==> src/rtl/xf_pkg.sv <==
// rtl/xf_pkg.sv - shared constants for the transform sequencer
package xf_pkg;

    localparam int NUM_LINES_DEF = 51;

    localparam logic [2:0] ST_IDLE     = 3'd0;
    localparam logic [2:0] ST_START    = 3'd1;
    localparam logic [2:0] ST_WAIT_ACK = 3'd2;
    localparam logic [2:0] ST_RUN      = 3'd3;
    localparam logic [2:0] ST_DWELL    = 3'd4;

    localparam logic [3:0] XF_IDLE = 4'd0;

    localparam int DWELL_W = 17;
    localparam logic [DWELL_W-1:0] DWELL_LEN_0 = 17'd2;
    localparam logic [DWELL_W-1:0] DWELL_LEN_1 = 17'd16;
    localparam logic [DWELL_W-1:0] DWELL_LEN_2 = 17'd256;
    localparam logic [DWELL_W-1:0] DWELL_LEN_3 = 17'd65536;

    // Counter reload value: the timer reaches zero after exactly len cycles.
    function automatic logic [DWELL_W-1:0] dwell_reload(input logic [1:0] sel);
        logic [DWELL_W-1:0] len;
        case (sel)
            2'd0:    len = DWELL_LEN_0;
            2'd1:    len = DWELL_LEN_1;
            2'd2:    len = DWELL_LEN_2;
            default: len = DWELL_LEN_3;
        endcase
        return len - DWELL_W'(1);
    endfunction

endpackage

==> src/rtl/dwell_timer.sv <==
// rtl/dwell_timer.sv - loadable down-counter that parks at zero
module dwell_timer
    import xf_pkg::*;
(
    input  logic               clk_i,
    input  logic               rst_i,
    input  logic               load_i,
    input  logic [DWELL_W-1:0] load_value_i,
    output logic               zero_o
);

    logic [DWELL_W-1:0] count_q, count_d;

    always_comb begin
        count_d = count_q;
        if (load_i) begin
            count_d = load_value_i;
        end else if (count_q != '0) begin
            count_d = count_q - DWELL_W'(1);
        end
    end

    always_ff @(posedge clk_i or posedge rst_i) begin
        if (rst_i) begin
            count_q <= '0;
        end else begin
            count_q <= count_d;
        end
    end

    assign zero_o = (count_q == '0);

endmodule

==> src/rtl/transform_sequencer.sv <==
// rtl/transform_sequencer.sv - drives the transformer start/line handshake
// in auto (line walk with dwell) or manual (switch edge) mode.
module transform_sequencer
    import xf_pkg::*;
#(
    parameter int NUM_LINES   = NUM_LINES_DEF,
    parameter int ACK_TIMEOUT = 4
) (
    input  logic       clk_i,
    input  logic       rst_i,
    input  logic       mode_auto_i,
    input  logic [5:0] manual_line_i,
    input  logic       manual_start_i,
    input  logic [1:0] div_sel_i,
    input  logic [3:0] xf_state_i,
    input  logic [9:0] xf_chars_remaining_i,
    output logic       xf_start_o,
    output logic [7:0] xf_line_o,
    output logic       busy_o,
    output logic       err_o
);

    localparam int ACK_W = $clog2(ACK_TIMEOUT + 1);
    // err is registered, so the decision is taken one cycle early to land
    // the pulse ACK_TIMEOUT cycles after the start pulse.
    localparam int ACK_LAST = (ACK_TIMEOUT > 1) ? ACK_TIMEOUT - 2 : 0;
    localparam logic [ACK_W-1:0] ACK_LAST_C  = ACK_W'(ACK_LAST);
    localparam logic [5:0]       LAST_LINE   = 6'(NUM_LINES - 1);
    localparam logic [6:0]       NUM_LINES_C = 7'(NUM_LINES);

    logic [2:0]       state_q, state_d;
    logic [5:0]       cur_line_q, cur_line_d;
    logic [ACK_W-1:0] ack_cnt_q, ack_cnt_d;
    logic             edge_q;
    logic             dwell_first_q, dwell_first_d;
    logic             xf_start_q;
    logic [7:0]       xf_line_q, xf_line_d;
    logic             busy_q;
    logic             err_q, err_d;

    logic manual_rise;
    logic line_ok;
    logic xf_done;
    logic dwell_load;
    logic dwell_zero;

    assign manual_rise = manual_start_i & ~edge_q;
    assign line_ok     = ({1'b0, manual_line_i} < NUM_LINES_C);
    assign xf_done     = (xf_state_i == XF_IDLE) && (xf_chars_remaining_i == '0);

    dwell_timer u_dwell_timer (
        .clk_i        (clk_i),
        .rst_i        (rst_i),
        .load_i       (dwell_load),
        .load_value_i (dwell_reload(div_sel_i)),
        .zero_o       (dwell_zero)
    );

    always_comb begin
        state_d       = state_q;
        cur_line_d    = cur_line_q;
        ack_cnt_d     = ack_cnt_q;
        dwell_first_d = 1'b0;
        dwell_load    = 1'b0;
        err_d         = 1'b0;
        case (state_q)
            ST_IDLE: begin
                if (mode_auto_i) begin
                    cur_line_d = '0;
                    state_d    = ST_START;
                end else if (manual_rise) begin
                    if (line_ok) begin
                        cur_line_d = manual_line_i;
                        state_d    = ST_START;
                    end else begin
                        err_d = 1'b1;
                    end
                end
            end
            ST_START: begin
                ack_cnt_d = '0;
                state_d   = ST_WAIT_ACK;
            end
            ST_WAIT_ACK: begin
                if (xf_state_i != XF_IDLE) begin
                    state_d = ST_RUN;
                end else if (ack_cnt_q == ACK_LAST_C) begin
                    err_d         = 1'b1;
                    dwell_first_d = 1'b1;
                    state_d       = ST_DWELL;
                end else begin
                    ack_cnt_d = ack_cnt_q + ACK_W'(1);
                end
            end
            ST_RUN: begin
                if (xf_done) begin
                    if (mode_auto_i) begin
                        dwell_first_d = 1'b1;
                        state_d       = ST_DWELL;
                    end else begin
                        state_d = ST_IDLE;
                    end
                end
            end
            ST_DWELL: begin
                // The first DWELL cycle only loads the timer; zero is stale there.
                if (dwell_first_q) begin
                    dwell_load = 1'b1;
                end else if (dwell_zero) begin
                    if (mode_auto_i) begin
                        cur_line_d = (cur_line_q == LAST_LINE) ? 6'd0 : cur_line_q + 6'd1;
                        state_d    = ST_START;
                    end else begin
                        state_d = ST_IDLE;
                    end
                end
            end
            default: state_d = ST_IDLE;
        endcase
    end

    assign xf_line_d = (state_d == ST_START) ? {2'b00, cur_line_d} : xf_line_q;

    always_ff @(posedge clk_i or posedge rst_i) begin
        if (rst_i) begin
            state_q       <= ST_IDLE;
            cur_line_q    <= '0;
            ack_cnt_q     <= '0;
            edge_q        <= 1'b0;
            dwell_first_q <= 1'b0;
            xf_start_q    <= 1'b0;
            xf_line_q     <= '0;
            busy_q        <= 1'b0;
            err_q         <= 1'b0;
        end else begin
            state_q       <= state_d;
            cur_line_q    <= cur_line_d;
            ack_cnt_q     <= ack_cnt_d;
            edge_q        <= manual_start_i;
            dwell_first_q <= dwell_first_d;
            xf_start_q    <= (state_d == ST_START);
            xf_line_q     <= xf_line_d;
            busy_q        <= (state_d != ST_IDLE);
            err_q         <= err_d;
        end
    end

    assign xf_start_o = xf_start_q;
    assign xf_line_o  = xf_line_q;
    assign busy_o     = busy_q;
    assign err_o      = err_q;

endmodule
==> config.mk <==
export PLATFORM = ihp-sg13g2
export DESIGN_NAME = transform_sequencer
export DESIGN_NICKNAME = d
export VERILOG_FILES = /design/src/rtl/xf_pkg.sv /design/src/rtl/dwell_timer.sv /design/src/rtl/transform_sequencer.sv
export SDC_FILE = /design/constraint.sdc
export NUM_CORES = 1
export LEC_CHECK = 0
export ABC_AREA = 1
export BUFFER_PORTS_ARGS = -buffer_cell sg13g2_buf_1
export CORE_UTILIZATION = 35
export DETAILED_ROUTE_END_ITERATION = 8
export HOLD_SLACK_MARGIN = 0.05
export PLACE_DENSITY = 0.64
export SLEW_MARGIN = 0
export SYNTH_ARGS = -nofsm -noshare
export SYNTH_HDL_FRONTEND = slang
export SYNTH_SLANG_ARGS = --single-unit
==> constraint.sdc <==
create_clock -name clk_i -period 5.7 [get_ports clk_i]
set_clock_uncertainty 0.1 [all_clocks]
set_input_delay 1.14 -clock clk_i [delete_from_list [all_inputs] [get_ports clk_i]]
set_output_delay 1.14 -clock clk_i [all_outputs]
set_load 0.01 [all_outputs]
==> Word level (Yosys, flattened, before mapping) <==
Cells that the tools add are included.
{ "op_classes": {"n_addsub": 4, "magnitude_cmp": 1, "eq_ne": 11, "n_reduce_logical": 12, "muxes": 36, "bitwise": 2} }
{ "op_table": {"columns": ["cell", "n"], "rows": [
  ["17-bit case mux with 3 select lines", 1],
  ["6-bit 2-to-1 mux", 7],
  ["17-bit 2-to-1 mux", 2],
  ["17-bit by 1-bit subtractor with 17-bit output (second input constant)", 2],
  ["3-bit 2-to-1 mux", 11],
  ["17-bit logical NOT", 1],
  ["17-bit nonzero test", 1],
  ["3-bit case mux with 5 select lines", 1],
  ["6-bit case mux with 2 select lines", 1],
  ["10-bit logical NOT", 1],
  ["1-bit 2-to-1 mux", 10],
  ["3-bit by 2-bit equality test with 1-bit output (second input constant)", 3],
  ["6-bit by 1-bit adder with 6-bit output (second input constant)", 1],
  ["3-bit by 1-bit equality test with 1-bit output (second input constant)", 2],
  ["6-bit equality test (second input constant)", 1],
  ["6-bit < comparator (second input constant)", 1],
  ["3-bit case mux with 2 select lines", 1],
  ["4-bit logical NOT", 1],
  ["2-bit != test (second input constant)", 2],
  ["1-bit case mux with 2 select lines", 2],
  ["2-bit nonzero test", 2],
  ["4-bit nonzero test", 1],
  ["3-bit by 1-bit adder with 3-bit output (second input constant)", 1],
  ["3-bit equality test (second input constant)", 1],
  ["9 further kinds", 9]
]} }
{ "totals": {"word_cells": 76, "inputBits": 26, "ff_bits": 40, "output_inout_bits": 11} }

==> Depth between registers and ports, before layout <==
Gate-level depths: netlist (run 1).
{ "logic_depth": {"ltp_word": 6, "mapped_depth": 13, "depth_no_buf": 12} }

==> Hierarchy <==
From an unflattened synthesis (run 1), not the netlist that was laid out.
{ "unflattened": {"cells_unflattened": 296, "hier_area_um2": 4158.5} }
{ "modules_own_cells": {"columns": ["mod", "seq_area_each_um2", "instances", "area_per_inst_um2", "cells_per_inst"], "rows": [
  ["transform_sequencer", 1126.7, 1, 2411.3, 173],
  ["dwell_timer", 832.8, 1, 1747.3, 123]
]} }

==> Worst setup path before layout (run 1) <==
No wires, ideal clock.
{ "synth_timing": {"path_kind": "input to register", "startpoint": "input div_sel_i[0]", "endpoint": "register u_dwell_timer.count_q[3]", "setup_ps": 126, "path_buffers": 1, "arrival_ps": 2357, "cell_stages": 10, "required_ps": 5474, "path_slack_ps": 3117, "path_cell_list": "inv_1 > nand4_1 > nand4_1 > nor3_2 > nand4_1 > nor3_2 > nand3_1 > nor2_2 > buf_8 > a21oi_1"} }
{ "synth_via": {"elab_chain_cells": 4, "elab_cells_between_ends": 6, "cone_classes": "add/sub: 1; eq/ne: 2; mux: 2; reduce/logical: 1"} }
{ "synth_rtl": {"columns": ["element", "line_no", "source"], "rows": [
  ["from (decl)", "transform_sequencer.sv:14", "input logic [1:0] div_sel_i,"],
  ["2-bit equality test, or another cell as far along", "xf_pkg.sv:23", "case (sel)"],
  ["17-bit case mux with 3 select lines *", "xf_pkg.sv:23", null],
  ["17-bit by 1-bit subtractor with 17-bit output *", "xf_pkg.sv:29", "return len - DWELL_W'(1);"],
  ["17-bit 2-to-1 mux *", "dwell_timer.sv:16", "if (load_i) begin"],
  ["to (signal assigned)", "dwell_timer.sv:27", "count_q <= count_d;"],
  ["to (decl)", "dwell_timer.sv:12", "logic [DWELL_W-1:0] count_q, count_d;"]
]} }
Mark *: on every way between the ends. The rest lies on a longest branch, timed or not.
A chain may end at the register's enable or synchronous reset.

==> Final worst setup path (run 1) <==
{ "layout_timing": {"startpoint": "input div_sel_i[0]", "endpoint": "register u_dwell_timer.count_q[5]"} }
Same word-level chain as after synthesis.

==> impl_results.md, run 1 <==
- Status: finished clean
- Sequential share of the synthesized area: 50.9%
- Fill cells: 691
- Crit-path max FO: 8
- CTS Buffer Depth: 2
- Gr usage total: 4.94%
- Worst Path Buf+Inv: 3
- Yosys cell types: 27
- Commonest cells after routing, fill and taps aside: buf_1 (44), dfrbpq_1 (40), inv_1 (38)
- Tapcell Cnt: 0
- Total CTS buffers: 9
- Most area-consuming cells after synthesis: dfrbpq_1 (51%), nand2_1 (7.0%), a21oi_1 (5.4%)
- Post-CTS Setup Inserts: 0
- RePlAce Congestion: approximately 0.46
- Mapped Area: 0.00385 sq mm
- Antenna violations before repair: 0
- Slew @ Worst Pin: 0.336 ns
- CP top delay family: simple AND/OR/NAND/NOR gates
- Worst setup EP type: flop
- First DRT Iteration DRCs: 93
- Gr ovfl total: 0
- Fin crit period: 2.66 ns
- Worst skew pair latency: approximately 0.23 ns
- Fin cells: 307
- Sink Count: 40
- Drt first pass iters: 4
- DRT Metal2 WL: about 3600 um
- Clock transition at the registers of the reported paths: ~0.040 ns
- Peak VDD IR: 1.09 mV
- Core area: around 0.011 sq mm
- Synth area leader: dfrbpq_1
- Crit path launch type: input pin
- DIE WIDTH: 140 um
- Vias in the first global route: 1,892
- Pre-CTS setup slack: roughly 2.8 ns
- Vias/cell: 5.91
- DP Cell Count: 298
- Final slew viol count: 0
- Hold Fails Final Rpt: 0
- Synthesized area per cell: 14.9 sq um
- Max_slew headroom: 86.6%
- CP max stage cell: nand4_1
- P per Cell Area: around 160 mW/mm^2
- First-pass GRT wire length: ~11,000 um
- Metal4 wire len: 84 um
- RSZ-0062 raised after global routing: false
- LEAKAGE: just over 400 nW
- Worst EP required: about 5.7 ns
- Die area: 0.0196 sq mm
- Total Wirelength: 6640 um
- Io pins: 37
- FMAX: 376 MHz
- Detail Route Antenna Nets: 0
- H-tree levels: 3
- Synth Flop Type: dfrbpq_1
- # setup viols final: 0
- CTS Hold Bufs: 0
- DPL Wire Length: 5260 um
- Starting density of the core: 36.2%
- Wire length per cell: approximately 22 um
- Synth Warn #: 1
- Total power: 0.664 mW
- Share of cells above drive strength 1: 4.23%
- Max-fanout violation count: 0
- CTS root buf: buf_4
- Worst-path cell chain: buf_1, inv_1, nand4_1, nand4_1, nor3_2, nand4_1, nor3_2, nand3_1, nor2_2, buf_1, a21oi_1
- Final nets: 335
- Top cell type's share of synthesized area: 50.9%
- Most frequent standard cell in the layout excluding fill and tap cells: buf_1
- PortBufs: 34
- PnR worst setup slack: 3.04 ns
- Largest net degree at the start of global routing: 9
- # resized after CTS: 0
- Synthesis-to-layout area growth: 10.3%
- HP Class: reg -> reg
- Site row count: 27
- Sum Neg Setup Slack: 0 ns
- Post-synthesis cell count: 258
- Total number of vias: 1,814
- Routed wl Metal3: 2990 um
- Cell mode on critical path: nand4_1
- WP data arrival: ~2.7 ns
- Max-cap violations: 0
- CTS tree: done
- Synthesized flop and latch total: 40
- Setup CP Type: in -> reg
- Worst path max stage delay: 0.24 ns
- ANT cells: 0
- Die H: 140 um
- Period Utilization, post-route: roughly 47%
- DRC violations left: 0
==> routing by layer <==
layer   global-route usage (%)  share of wire [%]  up-vias
Metal2                    12.1                 54      806
Metal3                    8.13                 45       17
Metal5                       0                  0        -
Metal4                       0                1.3        0
Metal1                       -                  -      991
==> sequential cells by signal, summed over array words and instances, names as in the netlist <==
register               cells
u_dwell_timer.count_q     17
cur_line_q                 6
xf_line_o                  6
ack_cnt_q                  3
state_q                    3
busy_o                     1
dwell_first_q              1
edge_q                     1
err_o                      1
xf_start_o                 1
==> cells by family (layout without fill, tap and decap cells) <==
family                    after synthesis  in the layout  synth area share [%]
buffers and inverters                  43             91                  6.93
other                                   1              2                 0.189
and+or+nand+nor                       125            125                  28.4
muxes                                   6              6                  2.83
xor gates and xnor gates                1              1                 0.377
AOI/OAI and AO/OA                      42             42                  10.4
DFF                                    40             40                  50.9
==> synth_stat cells (all sizes together), types with 3 or more instances <==
library cell  count
dfrbpq           40
inv              38
buf               5
nor4              6
a22oi             3
nor2             21
mux2              6
o21ai            13
nand2b            7
nor3             12
nand4             8
nand2            37
nand3            21
a21oi            23
nor2b             7
==> final timing paths <==
path                              start  cells after the start                         to  slack, ns
min in group asynchronous         rst_i                      2  u_dwell_timer.count_q[14]       1.11
min                        xf_line_o[0]                      1               xf_line_o[0]       0.21
min reg2reg                xf_line_o[0]                      1               xf_line_o[0]       0.21
max                        div_sel_i[0]                     11   u_dwell_timer.count_q[5]       3.04
max in group asynchronous         rst_i                      4              cur_line_q[5]       3.84
max reg2reg                  state_q[0]                     12   u_dwell_timer.count_q[5]       3.35
==> report_power, final <==
part | switching (mW) | total, mW | internal, mW
clock network | 0.0596 | 0.118 | 0.0578
registers | 0.0196 | 0.451 | 0.432
logic | 0.0538 | 0.0950 | 0.0413
total | 0.133 | 0.664 | 0.531
==> layout make-up <==
type                            instances  area (sq um)  share of cell area [%]
Clock buffer                            9           131                    3.08
Inverter                               38           207                    4.87
Multi-Input combinational cell        174          1610                    38.0
Sequential cell                        40          1960                    46.2
Tie cell                                2          14.5                   0.342
Timing Repair Buffer                   44           319                    7.52
==> through the flow <==
step	util, %	cell area (sq um)	hold WS [ns]
floorplan	-	3860	0.176
global placement	38.7	4120	0.200
detailed placement	38.7	4120	0.208
CTS	39.9	4250	0.219
global route	39.9	4250	0.234
finish	39.9	4250	0.215
==> worst register-to-register path, stage by stage (launching register included) <==
cell and delay (ns):
dfrbpq_1 0.20, nor2_2 0.10, nand3_1 0.21, buf_1 0.16, o21ai_1 0.09, nand4_1 0.25, nor3_2 0.17, nand4_1 0.24
nor3_2 0.19, nand3_1 0.18, nor2_2 0.10, buf_1 0.18, a21oi_1 0.07
No activity file was read; power rests on OpenSTA's default activity.
==> inputs of run 2 (changes only) <==
clock period = 2.7 ns   (was 5.7 ns; I/O delays follow)
==> impl_results.md, run 2 (synthesis results as in run 1) <==
- Status: finished clean
- Crit-path max FO: 8
- WP data arrival: 2.28 ns
- LEAKAGE: 406 nW
- Largest net degree at the start of global routing: 9
- Total Wirelength: ~6700 um
- Core area: 0.0106 sq mm
- Io pins: 37
- Antenna violations before repair: 0
- Max-cap violations: 0
- Gr usage total: 4.99%
- Max reg flops: 17
- Post-CTS Setup Inserts: 0
- DRC violations left: 0
- Commonest cells after routing, fill and taps aside: buf_1 (44), dfrbpq_1 (40), inv_1 (38)
- Vias in the first global route: 1,871
- CP max stage cell: nand4_1
- Final slew viol count: 0
- Final nets: between 300 and 400
- Worst skew pair latency: roughly 0.23 ns
- CTS tree: done
- # setup viols final: 0
- First-pass GRT wire length: 10,900 um
- Total CTS buffers: 9
- Sink Count: 40
- Worst EP required: between 2 and 3 ns
- CTS Hold Bufs: 0
- Worst hold margin: ~0.22 ns
- Hold Crit Endpoint: xf_line_o[2]
- Hold Fails Final Rpt: 0
- Clock transition at the registers of the reported paths: 0.04 ns
- Reg with most FFs: u_dwell_timer.count_q
- Vias/cell: between 5 and 6
- Sum Neg Setup Slack: 0 ns
- CTS Buffer Depth: 2
- ANT cells: 0
- Crit path launch type: flop
- Tapcell Cnt: 0
- CP top delay family: simple AND/OR/NAND/NOR gates
- Most frequent standard cell in the layout excluding fill and tap cells: buf_1
- DIE WIDTH: 140 um
- Gr ovfl total: 0
- FF-to-FF End: u_dwell_timer.count_q[5]
- Reg2reg path depth: 11
- Setup CP Type: reg -> reg
- Synthesis-to-layout area growth: 10.3%
- Site row count: 27
- Total number of vias: 1,818
- CTS root buf: buf_4
- Die area: 0.0196 sq mm
- P per Cell Area: between 300 and 400 mW/mm^2
- Internal reg-to-reg setup slack: 0.43 ns
- Reg-to-Reg Start: state_q[0]
- Detail Route Antenna Nets: 0
- Max_slew headroom: roughly 90%
- Fin crit period: 2.27 ns
- FMAX: 440 MHz
- PortBufs: 34
- Die H: 140 um
- RePlAce Congestion: roughly 0.46
- RSZ-0062 raised after global routing: false
- HP Class: reg -> reg
- HP Start: xf_line_o[2]
- Share of cells above drive strength 1: 4.23%
- Wire length per cell: ~22 um
- Starting density of the core: 36.2%
- Max-fanout violation count: 0
- H-tree levels: 3
- Slew @ Worst Pin: 0.311 ns
- Drt first pass iters: 4
- # resized after CTS: 0
- First DRT Iteration DRCs: slightly above 90
- Worst Path Buf+Inv: 1
- Worst-path cell chain: nor2_2, nand3_1, o21ai_1, nand4_1, nor3_2, nand4_1, nor3_2, nand3_1, nor2_2, buf_1, a21oi_1
- Worst path max stage delay: 0.25 ns
- Hold depth: 1
- Period Utilization, post-route: 84.2%
- Peak VDD IR: 3.36 mV
- DPL Wire Length: 5250 um
- Worst setup EP type: flop
==> run 2: area by class of cell <==
class                   count  area [sq um]
tie cells                   2          14.5
inverters                  38           207
clock buffers               9           131
flip-flops and latches     40          1960
multi-input cells         174          1610
repair buffers             44           319
fillers                   709          6380
==> run 2: worst max path at each step <==
stage	startpoint	endpoint	slack (ns)	cells after the start
after global placement	div_sel_i[0]	u_dwell_timer.count_q[2]	0.51	11
after floorplan	div_sel_i[0]	u_dwell_timer.count_q[3]	0.72	10
after detailed placement	div_sel_i[0]	u_dwell_timer.count_q[9]	0.41	11
after CTS	state_q[0]	u_dwell_timer.count_q[2]	0.45	11
after global routing	state_q[0]	u_dwell_timer.count_q[2]	0.15	11
final	state_q[0]	u_dwell_timer.count_q[5]	0.43	11
==> run 2: metrics by stage <==
stage,power [mW],setup WS (ns),utilization (%),area [sq um],instances
after detailed placement,1.17,0.409,38.7,4120,298
final,1.41,0.427,39.9,4250,307
after global routing,1.48,0.151,39.9,4250,307
after global placement,1.16,0.505,38.7,4120,298
after floorplan,1.10,0.717,-,3860,259
after CTS,1.42,0.447,39.9,4250,307
==> run 2: where the power goes <==
| part | switching, mW | internal, mW |
|---|---|---|
| logic | 0.112 | 0.0871 |
| clock network | 0.130 | 0.122 |
| registers | 0.0422 | 0.911 |
| total | 0.284 | 1.12 |
==> run 2: layer usage <==
metal	track usage (%)	routed length (um)	up-vias
Metal5	0	0	-
Metal4	0	78	0
Metal3	8.03	2980	19
Metal2	12.4	3600	809
Metal1	-	-	990
==> run 2: worst register-to-register path: stages, from the launching register on <==
cell and delay [ns]:
dfrbpq_1 0.21, nor2_2 0.10, nand3_1 0.22, o21ai_1 0.14
nand4_1 0.25, nor3_2 0.16, nand4_1 0.25, nor3_2 0.20
nand3_1 0.18, nor2_2 0.09, buf_1 0.18, a21oi_1 0.06
==> inputs of run 3 (changes only) <==
ABC_AREA = 0   (was 1)
PLACE_DENSITY = 0.66   (was 0.64)
clock period = 1.9 ns   (was 2.7 ns; I/O delays follow)
==> impl_results.md, run 3 <==
- Worst EP required: around 1.9 ns
- Tapcell Cnt: 0
- P per Cell Area: roughly 380 mW/mm^2
- Worst hold margin: 0.155 ns
- Cell mode on critical path: mux2_1
- H-tree levels: 3
- Mapped Area: 0.00405 sq mm
- Total CTS buffers: 9
- Post-synthesis cell count: between 200 and 250
- Fin crit period: 1.58 ns
- Most frequent standard cell in the layout excluding fill and tap cells: buf_1
- Die H: 143 um
- # resized after CTS: 0
- # setup viols final: 0
- Io pins: 37
- Sink Count: 40
- Peak VDD IR: 4.36 mV
- Final slew viol count: 0
- Max_slew headroom: approximately 86%
- Synth Flop Type: dfrbpq_1
- Synth area leader: dfrbpq_1
- Register area: 0.00196 sq mm
- CTS Buffer Depth: 2
- LEAKAGE: about 450 nW
- Most area-consuming cells after synthesis: dfrbpq_1 (48%), a21oi_1 (6.3%), o21ai_1 (4.5%)
- Sum Neg Setup Slack: 0 ns
- Multiplexer share of the synthesized area: 3.58%
- Max-cap violations: 0
- Wire length per cell: roughly 24 um
- Reg with most FFs: u_dwell_timer.count_q
- RePlAce Congestion: roughly 0.56
- PortBufs: 34
- Worst setup EP type: flop
- Area occupied by multi-input gates: between 0.0015 and 0.002 sq mm
- Worst path max stage delay: roughly 0.29 ns
- Most common cell in the netlist: dfrbpq_1
- Clock transition at the registers of the reported paths: roughly 0.040 ns
- Vias in the first global route: just under 2,000
- Synthesized flop and latch total: 40
- Synthesis-to-layout area growth: 10.3%
- Compound-Gate Fraction of Synth Area: between 10 and 15%
- Antenna violations before repair: 0
- CP max stage cell: or4_1
- First-pass GRT wire length: 11,700 um
- Worst skew pair latency: 0.23 ns
- Commonest cells post-synth: dfrbpq_1 (40), a21oi_1 (28), o21ai_1 (20)
- Crit-path max FO: 5
- Total power: 1.71 mW
- Status: finished clean
- Fill cells: 713
- Max reg flops: 17
- DPL Wire Length: 5720 um
- Yosys cell types: 30
- RSZ-0062 raised after global routing: false
- Sequential share of the synthesized area: between 40% and 50%
- Die area: about 0.020 sq mm
- Slew @ Worst Pin: roughly 0.35 ns
- Period Utilization, post-route: 83.3%
- Post-CTS Setup Inserts: 0
- Total Wirelength: 7260 um
- Worst-path cell chain: or4_1, nor4_2, buf_1, nand3_1, mux2_1, o21ai_1, mux2_1
- Gr usage total: 5.20%
- Crit path launch type: flop
- Gr ovfl total: 0
- CTS Hold Bufs: 0
- FMAX: 632 MHz
- DIE WIDTH: 143 um
- Share of cells above drive strength 1: 4.67%
- Max-fanout violation count: 0
- Hold Fails Final Rpt: 0
- Top cell type's share of synthesized area: 48.4%
- Combinational family with the most area after synthesis: simple AND/OR/NAND/NOR gates
- Area share of and/or/nand/nor cells after synthesis: roughly a quarter
- Site row count: 28
- Total number of vias: approximately 1,900
- Post-synthesis xor/xnor area fraction: 3.58%
- Setup CP Type: reg -> reg
- Placed cell areas: 0.00434 sq mm
- ANT cells: 0
- CTS tree: done
- Commonest cells after routing, fill and taps aside: buf_1 (52), dfrbpq_1 (40), a21oi_1 (28)
- CTS root buf: buf_4
- Vias/cell: approximately 6.3
- DRC violations left: 0
- Synth Warn #: 1
- Layout Cell Area excl Fill: ~0.0045 sq mm
- Detail Route Antenna Nets: 0
- Final nets: 328
- Starting density of the core: 35.7%
- First DRT Iteration DRCs: 145
- Core area: 0.0113 sq mm
- Drt first pass iters: 4
- HP Class: in -> reg
- WP data arrival: 1.59 ns
- Largest net degree at the start of global routing: 9
- Synthesized area per cell: 16.4 sq um
==> run 3: cell types whose count changed in the layout (fill, tap and decap cells not counted), moves of 7 or more <==
cell,delta
or2_1,+7
and2_1,+12
nand2_1,-26
nand3_1,-10
buf_1,+8
inv_1,-29
o21ai_1,+7
==> run 3: where the power goes <==
group | total (mW) | switching (mW) | internal (mW)
Sequential | 1.20 | 0.0375 | 1.17
Clock | 0.358 | 0.184 | 0.173
Combinational | 0.150 | 0.0833 | 0.0662
==> run 3: path summary, 6_finish.rpt <==
kind,from,end,slack [ns],cells after the start
worst max-delay path,u_dwell_timer.count_q[1],xf_line_o[0],0.32,7
worst min-delay path,manual_start_i,edge_q,0.15,1
worst max register to register,u_dwell_timer.count_q[1],xf_line_o[0],0.32,7
worst min register to register,u_dwell_timer.count_q[16],u_dwell_timer.count_q[16],0.20,1
max in group asynchronous,rst_i,edge_q,0.90,5
min in group asynchronous,rst_i,u_dwell_timer.count_q[2],0.31,2
==> run 3: layout make-up <==
class	instances	area share, %
flip-flops and latches	40	43.8
repair buffers	54	8.85
multi-input cells	186	43.0
clock buffers	9	2.92
tie cells	2	0.325
inverters	9	1.10
==> run 3: through the flow <==
stage	std cells	utilization, %	worst slack [ns]
detailed placement	291	38.3	0.304
CTS	300	39.4	0.308
finish	300	39.4	0.317
floorplan	248	-	0.395
global route	300	39.4	0.174
global placement	291	38.3	0.334
==> run 3: kinds of logic (layout without fill, tap and decap cells) <==
family / Yosys count / count (layout)
compound gates: 58 / 58
xor+xnor: 10 / 10
buf+inv: 20 / 72
flops: 40 / 40
mux: 8 / 8
other cells: 1 / 2
simple gates: 110 / 110
==> run 3: worst max-delay path, delay by kind of cell, from the launching register on <==
kind / cells / cell delay (ns)
compound gates: 1 / 0.11
flops: 1 / 0.20
mux: 2 / 0.28
buf+inv: 1 / 0.15
simple gates: 3 / 0.62
==> run 3: layer usage <==
layer	global-route usage [%]	wire length (um)	up-vias
Metal3	8.63	3330	18
Metal5	0	0	-
Metal1	-	-	1024
Metal2	12.6	3840	850
Metal4	0	94	0
